### src/rtl/mem_access_ctrl.sv
// MEM-stage load/store controller: runs one req/ack data-memory access per request and stalls the pipeline meanwhile.
// Optional watchdog abort of a stuck REQ is enabled by defining MEM_TIMEOUT_EN.
module mem_access_ctrl #(
  parameter int unsigned TIMEOUT_CYCLES = 255
) (
  input  logic        clk,
  input  logic        reset,
  input  logic        memread_MEM,
  input  logic        memwrite_MEM,
  input  logic [2:0]  funct3_MEM,
  input  logic [31:0] addr_MEM,
  input  logic [31:0] wdata_MEM,
  output logic        stall,
  output logic [31:0] load_data,
  output logic        load_valid,
  output logic        misalign_err,
  output logic        timeout_err,
  output logic        dmem_req,
  output logic        dmem_we,
  output logic [31:0] dmem_addr,
  output logic [31:0] dmem_wdata,
  output logic [3:0]  dmem_be,
  input  logic [31:0] dmem_rdata,
  input  logic        dmem_ack
);

  localparam logic [1:0] S_IDLE = 2'd0;
  localparam logic [1:0] S_REQ  = 2'd1;
  localparam logic [1:0] S_DONE = 2'd2;

  logic [1:0]  state_reg, state_next;
  logic        pending, misaligned, start, abort;
  logic [3:0]  be_calc;
  logic [31:0] wdata_calc;
  logic [31:0] extract;
  logic [7:0]  byte_sel;
  logic [15:0] half_sel;

  logic        we_reg;
  logic [31:0] addr_reg;
  logic [31:0] wdata_reg;
  logic [3:0]  be_reg;
  logic        rd_reg;
  logic [2:0]  funct3_reg;
  logic [1:0]  off_reg;
  logic [31:0] load_data_reg;
  logic        load_valid_reg;
  logic        timeout_reg;

  // Gating with reset keeps stall low for the whole time reset is held,
  // even if the MEM-stage request is still present.
  assign pending = (memread_MEM | memwrite_MEM) & ~reset;

  always_comb begin
    misaligned = 1'b0;
    case (funct3_MEM[1:0])
      2'b00:   misaligned = 1'b0;
      2'b01:   misaligned = addr_MEM[0];
      2'b10:   misaligned = (addr_MEM[1:0] != 2'b00);
      default: misaligned = 1'b1;
    endcase
  end

  assign start        = (state_reg == S_IDLE) & pending & ~misaligned;
  assign misalign_err = (state_reg == S_IDLE) & pending & misaligned;
  assign stall        = start | (state_reg == S_REQ);
  assign dmem_req     = (state_reg == S_REQ);

  always_comb begin
    be_calc    = 4'b1111;
    wdata_calc = wdata_MEM;
    case (funct3_MEM[1:0])
      2'b00: begin
        be_calc    = 4'b0001 << addr_MEM[1:0];
        wdata_calc = {4{wdata_MEM[7:0]}};
      end
      2'b01: begin
        be_calc    = 4'b0011 << {addr_MEM[1], 1'b0};
        wdata_calc = {2{wdata_MEM[15:0]}};
      end
      default: begin
        be_calc    = 4'b1111;
        wdata_calc = wdata_MEM;
      end
    endcase
  end

  // Extraction uses the offset/size latched at issue, not the live MEM inputs.
  always_comb begin
    byte_sel = dmem_rdata[7:0];
    case (off_reg)
      2'd0:    byte_sel = dmem_rdata[7:0];
      2'd1:    byte_sel = dmem_rdata[15:8];
      2'd2:    byte_sel = dmem_rdata[23:16];
      default: byte_sel = dmem_rdata[31:24];
    endcase
    half_sel = off_reg[1] ? dmem_rdata[31:16] : dmem_rdata[15:0];
    extract  = dmem_rdata;
    case (funct3_reg[1:0])
      2'b00:   extract = {{24{~funct3_reg[2] & byte_sel[7]}}, byte_sel};
      2'b01:   extract = {{16{~funct3_reg[2] & half_sel[15]}}, half_sel};
      default: extract = dmem_rdata;
    endcase
  end

`ifdef MEM_TIMEOUT_EN
  logic [15:0] cnt_reg;

  always_ff @(posedge clk or posedge reset) begin
    if (reset) begin
      cnt_reg <= 16'd0;
    end else if (start) begin
      cnt_reg <= 16'd0;
    end else if ((state_reg == S_REQ) && !dmem_ack) begin
      cnt_reg <= cnt_reg + 16'd1;
    end
  end

  // Fires on the REQ cycle that would bring the count to the limit; an ack wins.
  assign abort = (state_reg == S_REQ) && !dmem_ack &&
                 (({1'b0, cnt_reg} + 17'd1) == 17'(TIMEOUT_CYCLES));
`else
  logic unused_timeout_cfg;
  assign unused_timeout_cfg = |32'(TIMEOUT_CYCLES);
  assign abort = 1'b0;
`endif

  always_comb begin
    state_next = state_reg;
    case (state_reg)
      S_IDLE:  state_next = start ? S_REQ : S_IDLE;
      S_REQ:   state_next = (dmem_ack || abort) ? S_DONE : S_REQ;
      S_DONE:  state_next = S_IDLE;
      default: state_next = S_IDLE;
    endcase
  end

  always_ff @(posedge clk or posedge reset) begin
    if (reset) begin
      state_reg <= S_IDLE;
    end else begin
      state_reg <= state_next;
    end
  end

  always_ff @(posedge clk or posedge reset) begin
    if (reset) begin
      we_reg         <= 1'b0;
      addr_reg       <= 32'd0;
      wdata_reg      <= 32'd0;
      be_reg         <= 4'd0;
      rd_reg         <= 1'b0;
      funct3_reg     <= 3'd0;
      off_reg        <= 2'd0;
      load_data_reg  <= 32'd0;
      load_valid_reg <= 1'b0;
      timeout_reg    <= 1'b0;
    end else begin
      load_valid_reg <= 1'b0;
      timeout_reg    <= 1'b0;
      if (start) begin
        // A simultaneous read+write is issued as a plain read.
        we_reg     <= memwrite_MEM & ~memread_MEM;
        addr_reg   <= {addr_MEM[31:2], 2'b00};
        wdata_reg  <= wdata_calc;
        be_reg     <= memread_MEM ? 4'b0000 : be_calc;
        rd_reg     <= memread_MEM;
        funct3_reg <= funct3_MEM;
        off_reg    <= addr_MEM[1:0];
      end
      if (state_reg == S_REQ) begin
        if (dmem_ack) begin
          load_valid_reg <= rd_reg;
          if (rd_reg) begin
            load_data_reg <= extract;
          end
        end else if (abort) begin
          load_valid_reg <= rd_reg;
          timeout_reg    <= 1'b1;
          if (rd_reg) begin
            load_data_reg <= 32'd0;
          end
        end
      end
    end
  end

  assign dmem_we     = we_reg;
  assign dmem_addr   = addr_reg;
  assign dmem_wdata  = wdata_reg;
  assign dmem_be     = be_reg;
  assign load_data   = load_data_reg;
  assign load_valid  = load_valid_reg;
  assign timeout_err = timeout_reg;

endmodule

### config.mk
export PLATFORM = asap7
export DESIGN_NAME = mem_access_ctrl
export DESIGN_NICKNAME = d
export VERILOG_FILES = /design/src/rtl/mem_access_ctrl.sv
export SDC_FILE = /design/constraint.sdc
export NUM_CORES = 1
export LEC_CHECK = 0
export CORE_UTILIZATION = 55
export CORNER = BC
export DETAILED_ROUTE_END_ITERATION = 6
export DONT_BUFFER_PORTS = 1
export GPL_TIMING_DRIVEN = 0
export PLACE_DENSITY = 0.82
export SYNTH_ARGS = -nofsm -noshare
export SYNTH_HDL_FRONTEND = slang
export SYNTH_SLANG_ARGS = --single-unit
### constraint.sdc
# times in ps, capacitances in fF
create_clock -name clk -period 478 [get_ports clk]
set_clock_uncertainty 10 [all_clocks]
set_input_delay 47.8 -clock clk [delete_from_list [all_inputs] [get_ports clk]]
set_output_delay 47.8 -clock clk [all_outputs]
set_load 1 [all_outputs]
; ---- Word level (Yosys, flattened, before mapping)
; Index checks and enable logic that the tools add are counted.
[word_totals]
mem_bits_rw = 0
romBits = 0
output_inout_bits = 106
memories = 0
in_bits = 104
latch_bits = 0
word_cells = 51
ff_bits = 108
[op_classes]
add_sub_neg = 0
mux = 14
magnitude_cmp = 0
mul = 0
bitwise_logic = 13
div_mod_pow = 0
n_eq_ne = 6
n_reduce_logical = 6
shifts = 2
[op_table]
columns = op, n
row1 = $pmux W32 S2, 2
row2 = $mux W32, 2
row3 = $pmux W8 S3, 1
row4 = $mux W16, 1
row5 = $eq A2 B1 Y1 const B, 4
row6 = $logic_not A2 Y1, 4
row7 = $pmux W4 S2, 1
row8 = $and A1 B1 Y1, 7
row9 = $eq A2 B2 Y1 const B, 2
row10 = $mux W4, 1
row11 = $not A1 Y1, 4
row12 = $pmux W2 S2, 1
row13 = $shl A1 B2 Y4 const A, 1
row14 = $shl A2 B2 Y4 const A, 1
row15 = $mux W1, 3
row16 = $pmux W1 S3, 1
row17 = $reduce_and A3 Y1, 1
row18 = $mux W2, 1
row19 = $or A1 B1 Y1, 2
row20 = $reduce_bool A2 Y1, 1

; ---- Longest topological paths before layout
; Gate-level depths: netlist of run 1.
[depth]
word_depth = 6
depth_mapped = 9
ltp_nobuf = 7

; ---- Least setup slack after synthesis of run 1
; OpenSTA, ideal clock, no wires.
[synth_timing]
path_kind = input to output
startpoint = input port reset
endpoint = output port misalign_err
cell_stages = 3
setup_slack_ps = 50.5
n_path_buf = 0
required_ps = 420.2
t_arrival_ps = 369.7
cell_sequence = INVx1 > OA211x2 > AND3x1
[synth_between]
elab_chain_cells = 4
[synth_rtl]
columns = element, line
row1 = "start, declared", 7  ; input logic reset,
row2 = $not A1 Y1, 52  ; assign pending = (memread_MEM | memwrite_MEM) & ~reset;
row3 = $and A1 B1 Y1, 52
row4 = $and A1 B1 Y1 (2 in series), 65  ; assign misalign_err = (state_reg == S_IDLE) & pending & misaligned;
row5 = "end, declared", 16  ; output logic misalign_err,
; No other way between the ends.

; ---- Final worst setup path of run 1
[layout_timing]
startpoint = register state_reg[1]
endpoint = output port stall
[layout_between]
elab_chain_cells = 4
word_cells_on_any_way = 5
classes_between = eq/ne (1) / bitwise (3) / reduce/logical (1)
[layout_rtl]
columns = element, line
row1 = "start, declared", 31  ; logic [1:0] state_reg, state_next;
row2 = "start signal, assigned", 142  ; state_reg <= state_next;
row3 = $logic_not A2 Y1, 64  ; assign start = (state_reg == S_IDLE) & pending & ~misaligned;
row4 = $and A1 B1 Y1 (2 in series), 64
row5 = $or A1 B1 Y1 *, 66  ; assign stall = start | (state_reg == S_REQ);
row6 = "end, declared", 13  ; output logic stall,
; Every way passes the cells marked *; elsewhere a longest branch is shown, timed or not.

==> metrics.md, run 1 <==
| Metric | Value |
|---|---|
| Vias in the first global route | `around 6300` |
| Finish-stage setup viols | `0` |
| Core Region | `155 µm²` |
| Maximum clock frequency | `roughly 3600 MHz` |
| Core Util, Final | `between 60% and 70%` |
| Starting Density | `between 50% and 60%` |
| Max Cap Viol | `0` |
| Area after DPL | `~95 µm²` |
| Ant diodes | `0` |
| CTS tree | `done` |
| M3 Routed Length | `1.05 mm` |
| Die width | `around 15 µm` |
| Placed insts | `839` |
| CTS max path bufs | `2` |
| Mapped Area | `between 80 and 90 µm²` |
| Fin crit share | `58.7%` |
| Post-synth cell types | `31` |
| Worst skew pair latency | `about 50 ps` |
| TritonCTS buffer count | `9` |
| Sink Count | `108` |
| Nets | `a little under 1000` |
| Top_reg_cell synth | `DFFASRHQNx1` |
| Crit path max-delay cell type | `DFFASRHQNx1` |
| Worst vdd ir | `3.07 mV` |
| Ys Warns | `1` |
| RSZ-0062 raised after global routing | `no` |
| Final HPWL DP | `1.63 mm` |
| Post CTS Setup Buffer Count | `0` |
| Final Cell Area | `approximately 100 µm²` |
| Antenna-violating nets left | `0` |
| Critical path data required time | `around 420 ps` |
| Max incr delay on CP | `between 50 and 60 ps` |
| Fillers | `between 700 and 800` |
| RD Place Congestion | `0.634` |
| Async SR Flop Fraction | `100%` |
| Worst Path Max Fanout | `10` |
| Die ar. | `approximately 210 µm²` |
| HP Class | `in2reg` |
| Avg Inst Size Synth | `between 0.1 and 0.15 µm²` |
| Crit path capture type | `output port` |
| Pleak | `51.2 nW` |
| Via density | `slightly above 7` |
| Count leader, synth | `INVx1` |
| Final hold vios | `0` |
| Area share of the leading cell type in the synthesized netlist | `47.3%` |
| Die Ht | `~15 µm` |
| # IOs | `210` |
| Reg area | `between 40 and 50 µm²` |
| Htree depth | `3` |
| Buf/Inv on CP | `3` |
| Status | `finished, final reports clean` |
| Routed len/inst | `~2.3 µm` |
| Slew at the pin with the worst max-slew slack | `~120 ps` |
| Worst path cell trace | `INVx1 -> OR4x1 -> BUFx3 -> OR2x2 -> BUFx3 -> NAND2x1` |
| Setup TNS | `0 ps` |
| Top Family by Delay on Critical Path | `simple AND/OR/NAND/NOR gates` |
| Worst EP arrival | `223 ps` |
| P&R area growth vs syn | `19.8%` |
| P per Cell Area | `around 12000 nW/µm²` |
| Crit Path Category | `reg2out` |
| Root Buffer | `BUFx4` |
| Post-synth top cells | `INVx1 (119), DFFASRHQNx1 (108), OA21x2 (80)` |
| DRT Wirelength | `2.21 mm` |
| Critical Path Start Type | `flop` |
| Final min period | `281 ps` |
| Clock transition at path regs | `between 20 and 25 ps` |
| DRC | `0` |
| Slew headroom | `62.4%` |
| Port Buffer Count | `0` |
| Row cnt | `46` |
| Share of cells above drive strength 1 | `35.9%` |
| Largest net degree at the start of global routing | `41` |
| Wire length on M2 | `634 µm` |
| M4 WL | `approximately 380 µm` |
| Global-route wire length before repair | `between 3 and 4 mm` |
| Most frequent CP cell | `BUFx3` |
| Number of synthesized register bits | `about 110` |
| Initial DRC Count | `around 240` |
| Drt first pass iters | `4` |
| Dominant cell type by area after synthesis | `DFFASRHQNx1` |
| Gr usage total | `around 12%` |
| Sequential area share after synthesis | `a little under half` |
| Post-Syn Instances | `about 640` |
| Global route overflow | `0` |
| Synth top area cells | `DFFASRHQNx1 (47%), OA21x2 (9.4%), INVx1 (6.0%)` |
| Pins Over Slew Limit | `0` |
| Fin cells | `roughly 960` |
| Area of the multi-input gates | `between 30 and 40 µm²` |
| Vias | `roughly 6900` |
layout make-up:
class / count / area share, %
plain buffers: 45 / 3.72
clock buffers: 10 / 0.957
clock inverters: 5 / 0.436
inverters: 122 / 5.21
multi-input cells: 359 / 35.0
flip-flops and latches: 108 / 39.5
well taps: 92 / 2.59
tie cells: 111 / 4.69
repair buffers: 106 / 7.94
where the power goes:
group	switching [mW]	internal [mW]
clock	0.115	0.0557
sequential	0.0737	0.509
combinational	0.268	0.247
total	0.457	0.812
metal layers:
layer  global-route usage [%]  vias up  share of wire, %
M7                          0        -                 0
M6                          0        2             0.045
M5                       5.50        6               6.5
M4                       5.88      146                17
M3                       24.5      722                48
M2                       25.5     3602                29
M1                          -     2432                 -
timing repair:
item | 4_1_cts | 5_1_grt
resized for setup | 0 | 0
hold buffers | 74 | 30
endpoints found under the hold margin | 82 | 33
metrics by stage:
| stage | power [mW] | hold WS [ps] | worst slack (ps) |
|---|---|---|---|
| global placement | 1.06 | 28.3 | -6.35 |
| finish | 1.27 | 2.56 | 197 |
| CTS | 1.26 | 0.0117 | 198 |
| global route | 1.31 | -0.343 | 189 |
| floorplan | 1.00 | 27.2 | 50.5 |
| detailed placement | 1.06 | 28.5 | 242 |
logic make-up after synthesis:
family / count (synthesis) / share of synthesized area (%)
compound gates: 217 / 27.3
other cells: 2 / 0.101
flops: 108 / 47.3
simple gates: 142 / 14.6
buf+inv: 167 / 10.7
cell usage in the layout (no fill, tap or decap), drive strengths merged:
cell / netlist / routed
AND3: 3 / 3
TIEHI: 1 / 108
TIELO: 1 / 3
OR2: 10 / 10
NAND2: 45 / 45
OAI21: 15 / 15
DFFASRHQN: 108 / 108
AOI22: 15 / 15
AOI211: 1 / 1
AO32: 8 / 8
INV: 122 / 127
NOR2: 3 / 3
OR4: 2 / 2
OA22: 1 / 1
BUF: 45 / 161
AO21: 46 / 46
OR3: 54 / 54
AOI21: 20 / 20
OA211: 22 / 22
AO22: 1 / 1
AO221: 8 / 8
AND2: 25 / 25
OA21: 80 / 80
worst paths after layout:
| kind | startpoint | endpoint | slack, ps | cells past startpoint |
|---|---|---|---|---|
| worst max register to register | state_reg[1] | dmem_wdata[16] | 253 | 8 |
| max in group asynchronous | reset | dmem_wdata[24] | 374 | 3 |
| worst min register to register | load_data[13] | load_data[13] | 29 | 1 |
| min in group asynchronous | reset | dmem_addr[10] | 13 | 2 |
| worst max-delay path | state_reg[1] | stall | 197 | 6 |
| worst min-delay path | addr_MEM[14] | dmem_addr[14] | 3 | 2 |
Note: power is estimated with default switching activity, not from simulation.
==> inputs of run 2 (changes only) <==
Settings changed: ABC_AREA set to 1.
Clock period 478 ps to 290 ps, I/O delays scaled along.
==> run 2 against run 1 <==
Net effect:
- first-iteration DRC count decreased by 37%
- largest power group is now combinational logic
- sequential share of layout area decreased by 5.6 points
- count of clock-buffer cells in the layout increased by 2
- die area increased by 3.4%
- cell count increased by 22%
- sequential power increased by 62%
- register-to-register slack got worse by 210 ps
- via count increased by 11%
- power increased by 79%
==> metrics.md, run 2 <==
| Metric | Value |
|---|---|
| Critical path data required time | `between 200 and 300 ps` |
| Worst Path Max Fanout | `42` |
| P&R area growth vs syn | `34.1%` |
| Fin crit share | `approximately 95%` |
| Fin cells | `1170` |
| Largest net degree at the start of global routing | `45` |
| Most common cell after layout, fill and taps aside | `BUFx2` |
| Max incr delay on CP | `29 ps` |
| Final Cell Area | `approximately 120 µm²` |
| P per Cell Area | `~19000 nW/µm²` |
| Switching power total | `~0.91 mW` |
| RR Startpoint | `funct3_reg[0]` |
| Clk network pwr share | `roughly an eighth` |
| Avg Inst Size Synth | `between 0.1 and 0.15 µm²` |
| Core Region | `between 150 and 200 µm²` |
| CTS max path bufs | `2` |
| Final HPWL DP | `roughly 1.6 mm` |
| Max Cap Viol | `0` |
| Critical Path Start Type | `primary input` |
| Pint | `approximately 1.4 mW` |
| Global route overflow | `0` |
| Area share of the leading cell type in the synthesized netlist | `between 40% and 50%` |
| Hold_sp | `wdata_MEM[0]` |
| Switching share of power | `39.9%` |
| Combinational power share | `between 40% and 50%` |
| # hold bufs at CTS | `177` |
| Maximum clock frequency | `about 3600 MHz` |
| Crit Path Category | `in2out` |
| Drt first pass iters | `4` |
| DRC | `0` |
| Share of cells above drive strength 1 | `a little over a third` |
| CTS tree | `done` |
| RD Place Congestion | `roughly 0.60` |
| Post-synth top cells | `INVx1 (136), DFFASRHQNx1 (108), NAND2x1 (100)` |
| Root Buffer | `BUFx4` |
| Number of synthesized register bits | `108` |
| Async SR Flop Fraction | `100%` |
| Gr usage total | `12.5%` |
| Ant diodes | `0` |
| Finish-stage setup viols | `0` |
| Worst Setup SP | `reset` |
| Worst path cell trace | `BUFx2 -> BUFx2 -> BUFx2 -> INVx3 -> BUFx16f -> AND3x1 -> NAND2x1 -> NOR2x2 -> BUFx3 -> AO21x1` |
| HP Class | `in2reg` |
| Buf/Inv on CP | `6` |
| Placed insts | `roughly 870` |
| Sequential area share after synthesis | `between 40% and 50%` |
| Clock transition at path regs | `about 22 ps` |
| Sink Count | `about 110` |
| Row cnt | `47` |
| Worst vdd ir | `about 5.2 mV` |
| Final hold vios | `0` |
| Mapped Area | `~90 µm²` |
| Die width | `~15 µm` |
| TritonCTS buffer count | `9` |
| Final min period | `approximately 270 ps` |
| Reg2Reg Setup Slack | `~42 ps` |
| Status | `finished, final reports clean` |
| Pleak | `about 59 nW` |
| Port Buffer Count | `0` |
| Slew at the pin with the worst max-slew slack | `79.1 ps` |
| Antenna-violating nets left | `0` |
| # IOs | `210` |
| Dominant cell type by area after synthesis | `DFFASRHQNx1` |
| Nets | `around 1200` |
| Most frequent CP cell | `BUFx2` |
| Worst EP arrival | `between 200 and 250 ps` |
| Routed len/inst | `about 2.1 µm` |
| Htree depth | `3` |
| Count leader, synth | `INVx1` |
| Starting Density | `between 50% and 60%` |
| Synth top area cells | `DFFASRHQNx1 (46%), OAI21x1 (13%), NAND2x1 (9.7%)` |
| Slew headroom | `~75%` |
| Pins Over Slew Limit | `0` |
| Global-route wire length before repair | `roughly 3.4 mm` |
| DRT Wirelength | `between 2 and 2.5 mm` |
| Area after DPL | `a little under 100 µm²` |
| Post-synth cell types | `25` |
| Part of the power in registers | `41.3%` |
| Initial DRC Count | `150` |
| Crit path max-delay cell type | `BUFx3` |
| Post-Syn Instances | `roughly 660` |
| Via density | `~6.5` |
| Post-CTS resize count | `0` |
| Top Family by Delay on Critical Path | `buffers and inverters` |
| Worst skew pair latency | `between 40 and 50 ps` |
| RSZ-0062 raised after global routing | `no` |
| Die ar. | `219 µm²` |
| Most frequent cells in the layout | `BUFx2 (311), INVx1 (135), DFFASRHQNx1 (108), TIEHIx1 (108), NAND2x1 (100)` |
| Fillers | `684` |
| Ys Warns | `1` |
| Post CTS Setup Buffer Count | `0` |
| Total power | `between 2 and 2.5 mW` |
| Vias in the first global route | `approximately 6800` |
| Top_reg_cell synth | `DFFASRHQNx1` |
| Vias | `~7700` |
| Die Ht | `~15 µm` |
| Crit path capture type | `output port` |
[run 2: worst paths after layout]
check,depth (start not counted),end
max,10,stall
min,4,dmem_wdata[16]
max reg2reg,8,load_data[19]
min reg2reg,1,dmem_we
max in group asynchronous,5,load_data[15]
min in group asynchronous,5,load_data[3]
[run 2: cell type report]
| cell class | instances | area, µm² | share of cell area [%] |
|---|---|---|---|
| Inverter | 137 | 6.04 | 5.01 |
| Clock buffer | 12 | 1.30 | 1.08 |
| Timing Repair Buffer | 289 | 21.6 | 17.9 |
| Sequential cell | 108 | 40.9 | 34.0 |
| Tap cell | 94 | 2.74 | 2.27 |
| Buffer | 38 | 3.65 | 3.02 |
| Clock inverter | 3 | 0.262 | 0.218 |
| Tie cell | 111 | 4.86 | 4.03 |
| Multi-Input combinational cell | 378 | 39.2 | 32.5 |
[run 2: power by group through the flow]
stage                     logic, mW  clock network, mW  registers, mW
final                          1.04              0.298          0.940
after global routing           1.09              0.311          0.949
after CTS                     0.942              0.298          0.936
after detailed placement      0.775                  0          0.951
after global placement        0.756                  0          0.949
after floorplan               0.684                  0          0.935
[run 2: metrics by stage]
step	TNS, ps	setup slack, ps	utilization (%)	hold WS, ps
floorplan	0	29.5	-	20.7
global placement	-9.89	-9.89	60.2	21.4
detailed placement	0	40.3	60.6	16.9
CTS	0	26.2	69.6	-30.9
global route	0	14.0	74.5	0.141
finish	0	15.6	74.5	2.26
[run 2: worst min-delay path, delay by kind of cell]
family          cells  cell delay, ps
compound gates      2              22
buf+inv             1              15
simple gates        1               9
[run 2: cell families (layout without fill, tap and decap cells)]
kind of cell | Yosys count | in the layout | synth area share, %
flops | 108 | 108 | 45.5
buf+inv | 175 | 479 | 10.7
simple gates | 174 | 174 | 17.2
compound gates | 204 | 204 | 26.4
other cells | 2 | 111 | 0.0973
[run 2: routing by layer]
layer / wire, µm / vias up / share of wire (%) / track usage [%]
M2: 657 / 4028 / 27 / 24.6
M4: 346 / 148 / 14 / 4.67
M3: 1270 / 716 / 53 / 26.7
M6: 0 / 0 / 0 / 0
M1: - / 2758 / - / -
M7: 0 / - / 0 / 0
M5: 144 / 0 / 5.9 / 4.92
==> inputs of run 3 (changes only) <==
Settings changed: GPL_ROUTABILITY_DRIVEN set to 0, SETUP_SLACK_MARGIN set to 40.0.
==> run 3 against run 2 <==
Net effect:
- non-clock buffer count fell by 3
- count of clock-buffer cells in the layout rose by 1
- sequential power barely moved
- clock power rose by 11%
- sequential cell count did not move
- largest power group unchanged
- hold slack got worse by 1.5 ps
- fmax rose by 12%
- global-route usage fell by 0.19 points
- sequential share of layout area rose by 0.078 points
==> metrics.md, run 3 (synthesis gave the netlist of run 2 again) <==
| Metric | Value |
|---|---|
| Initial DRC Count | `131` |
| Port Buffer Count | `0` |
| Final min period | `245 ps` |
| Critical Path Start Type | `flop` |
| Sink Count | `108` |
| DRT Wirelength | `roughly 2.4 mm` |
| Vias in the first global route | `6653` |
| Drt first pass iters | `4` |
| Worst vdd ir | `~6.3 mV` |
| HP Class | `in2reg` |
| Core Region | `about 160 µm²` |
| Finish-stage setup viols | `0` |
| Routed len/inst | `2.08 µm` |
| Worst path cell trace | `AND3x1 -> NAND2x1 -> NOR2x2 -> BUFx3 -> AO21x1` |
| M4 Resource Use GR | `5.09%` |
| Antenna-violating nets left | `0` |
| Pleak | `58.6 nW` |
| Total power | `2.31 mW` |
| Fin crit share | `between 80% and 90%` |
| Reg2reg path depth | `8` |
| Crit path capture type | `output port` |
| Global route overflow | `0` |
| P per Cell Area | `~19000 nW/µm²` |
| Placed insts | `just under 900` |
| Setup TNS | `0 ps` |
| Max incr delay on CP | `just over 50 ps` |
| Die Ht | `about 15 µm` |
| Most frequent cells in the layout | `BUFx2 (306), INVx1 (135), DFFASRHQNx1 (108), TIEHIx1 (108), NAND2x1 (100)` |
| Crit Path Category | `reg2out` |
| Reg2Reg Setup Slack | `roughly 48 ps` |
| Die width | `~15 µm` |
| Most used routing layer | `M3` |
| Root Buffer | `BUFx4` |
| Slew at the pin with the worst max-slew slack | `~170 ps` |
| TritonCTS buffer count | `9` |
| Worst EP arrival | `~210 ps` |
| Share of cells above drive strength 1 | `between 30% and 40%` |
| Final HPWL DP | `~1.6 mm` |
| Pins Over Slew Limit | `0` |
| Htree depth | `3` |
| Most common cell after layout, fill and taps aside | `BUFx2` |
| Fillers | `approximately 700` |
| Status | `finished, final reports clean` |
| Row cnt | `47` |
| Nets | `roughly 1200` |
| Vias | `between 7000 and 8000` |
| Die ar. | `roughly 220 µm²` |
| CTS tree | `done` |
| Ant diodes | `0` |
| P&R area growth vs syn | `33.8%` |
| RSZ-0062 raised after global routing | `yes` |
| Fin cells | `roughly 1200` |
| Hold depth | `4` |
| # IOs | `210` |
| Slew headroom | `a little under half` |
| Gr usage total | `~12%` |
| Starting Density | `between 50 and 60%` |
| M3 GRT Util | `about a quarter` |
| Final hold vios | `0` |
| Maximum clock frequency | `just over 4000 MHz` |
| Crit path max-delay cell type | `DFFASRHQNx1` |
| CTS max path bufs | `2` |
| Reg area | `about 41 µm²` |
| Worst skew pair latency | `50 ps` |
| DRC | `0` |
| Area of the multi-input gates | `39.2 µm²` |
| Critical path data required time | `around 250 ps` |
| Via density | `6.53` |
| Clock transition at path regs | `about 23 ps` |
| Global-route wire length before repair | `between 3 and 4 mm` |
| Largest net degree at the start of global routing | `between 100 and 150` |
| Worst Path Max Fanout | `10` |
| Max Cap Viol | `0` |
| M2 Use GR | `between 20% and 30%` |
run 3: changes by cell type in the layout (fill, tap and decap cells not counted), sizes merged:
cell | before | now
INV | 140 | 139
BUF | 339 | 337
run 3: cell type report:
class	instances	area share (%)
multi-input cells	378	32.6
flip-flops and latches	108	34.0
clock buffers	13	1.36
plain buffers	38	3.03
well taps	94	2.28
clock inverters	2	0.158
repair buffers	286	17.4
tie cells	111	4.04
inverters	137	5.06
run 3: through the flow:
| step | cell area (µm²) | hold slack, ps | worst slack [ps] | utilization [%] |
|---|---|---|---|---|
| floorplan | 94.7 | 20.7 | 51.8 | - |
| global placement | 97.4 | 21.5 | 17.3 | 60.3 |
| detailed placement | 97.4 | 22.0 | 14.7 | 60.3 |
| CTS | 113 | -29.7 | 47.3 | 69.6 |
| global route | 120 | -0.514 | 40.4 | 74.4 |
| finish | 120 | 0.804 | 45.3 | 74.4 |
run 3: routing by layer:
| layer | wire, µm | share of wire (%) | up-vias |
|---|---|---|---|
| M1 | - | - | 2752 |
| M3 | 1260 | 52 | 721 |
| M2 | 674 | 28 | 4007 |
| M5 | 135 | 5.6 | 0 |
| M7 | 0 | 0 | - |
| M6 | 0 | 0 | 0 |
| M4 | 357 | 15 | 146 |
run 3: critical path, delay by kind of cell, from the launching register on:
kind                   cells  cell delay (ps)
AO/OA/AOI/OAI              1               22
buffers and inverters      1               24
flip-flops                 1               51
AND/OR/NAND/NOR            3               54
run 3: worst paths after layout:
kind                                start              to
max                          state_reg[0]           stall
min                          wdata_MEM[3]  dmem_wdata[19]
max reg2reg                 funct3_reg[0]   load_data[16]
min reg2reg                dmem_wdata[12]  dmem_wdata[12]
max in group asynchronous           reset    dmem_addr[3]
min in group asynchronous           reset   load_data[20]
run 3: repair_timing:
item | CTS | global route
hold endpoints to repair | 214 | 156
pin swaps | 1 | 0
resized for setup | 2 | 1
setup buffers | 1 | 1
hold buffers | 179 | 105
setup endpoints to repair | 1 | 8
gates cloned | 0 | 0
run 3: power breakdown:
group          total, mW  switching [mW]  internal [mW]
clock              0.332           0.186          0.146
sequential         0.939           0.130          0.809
combinational       1.04           0.593          0.443
total               2.31           0.909           1.40
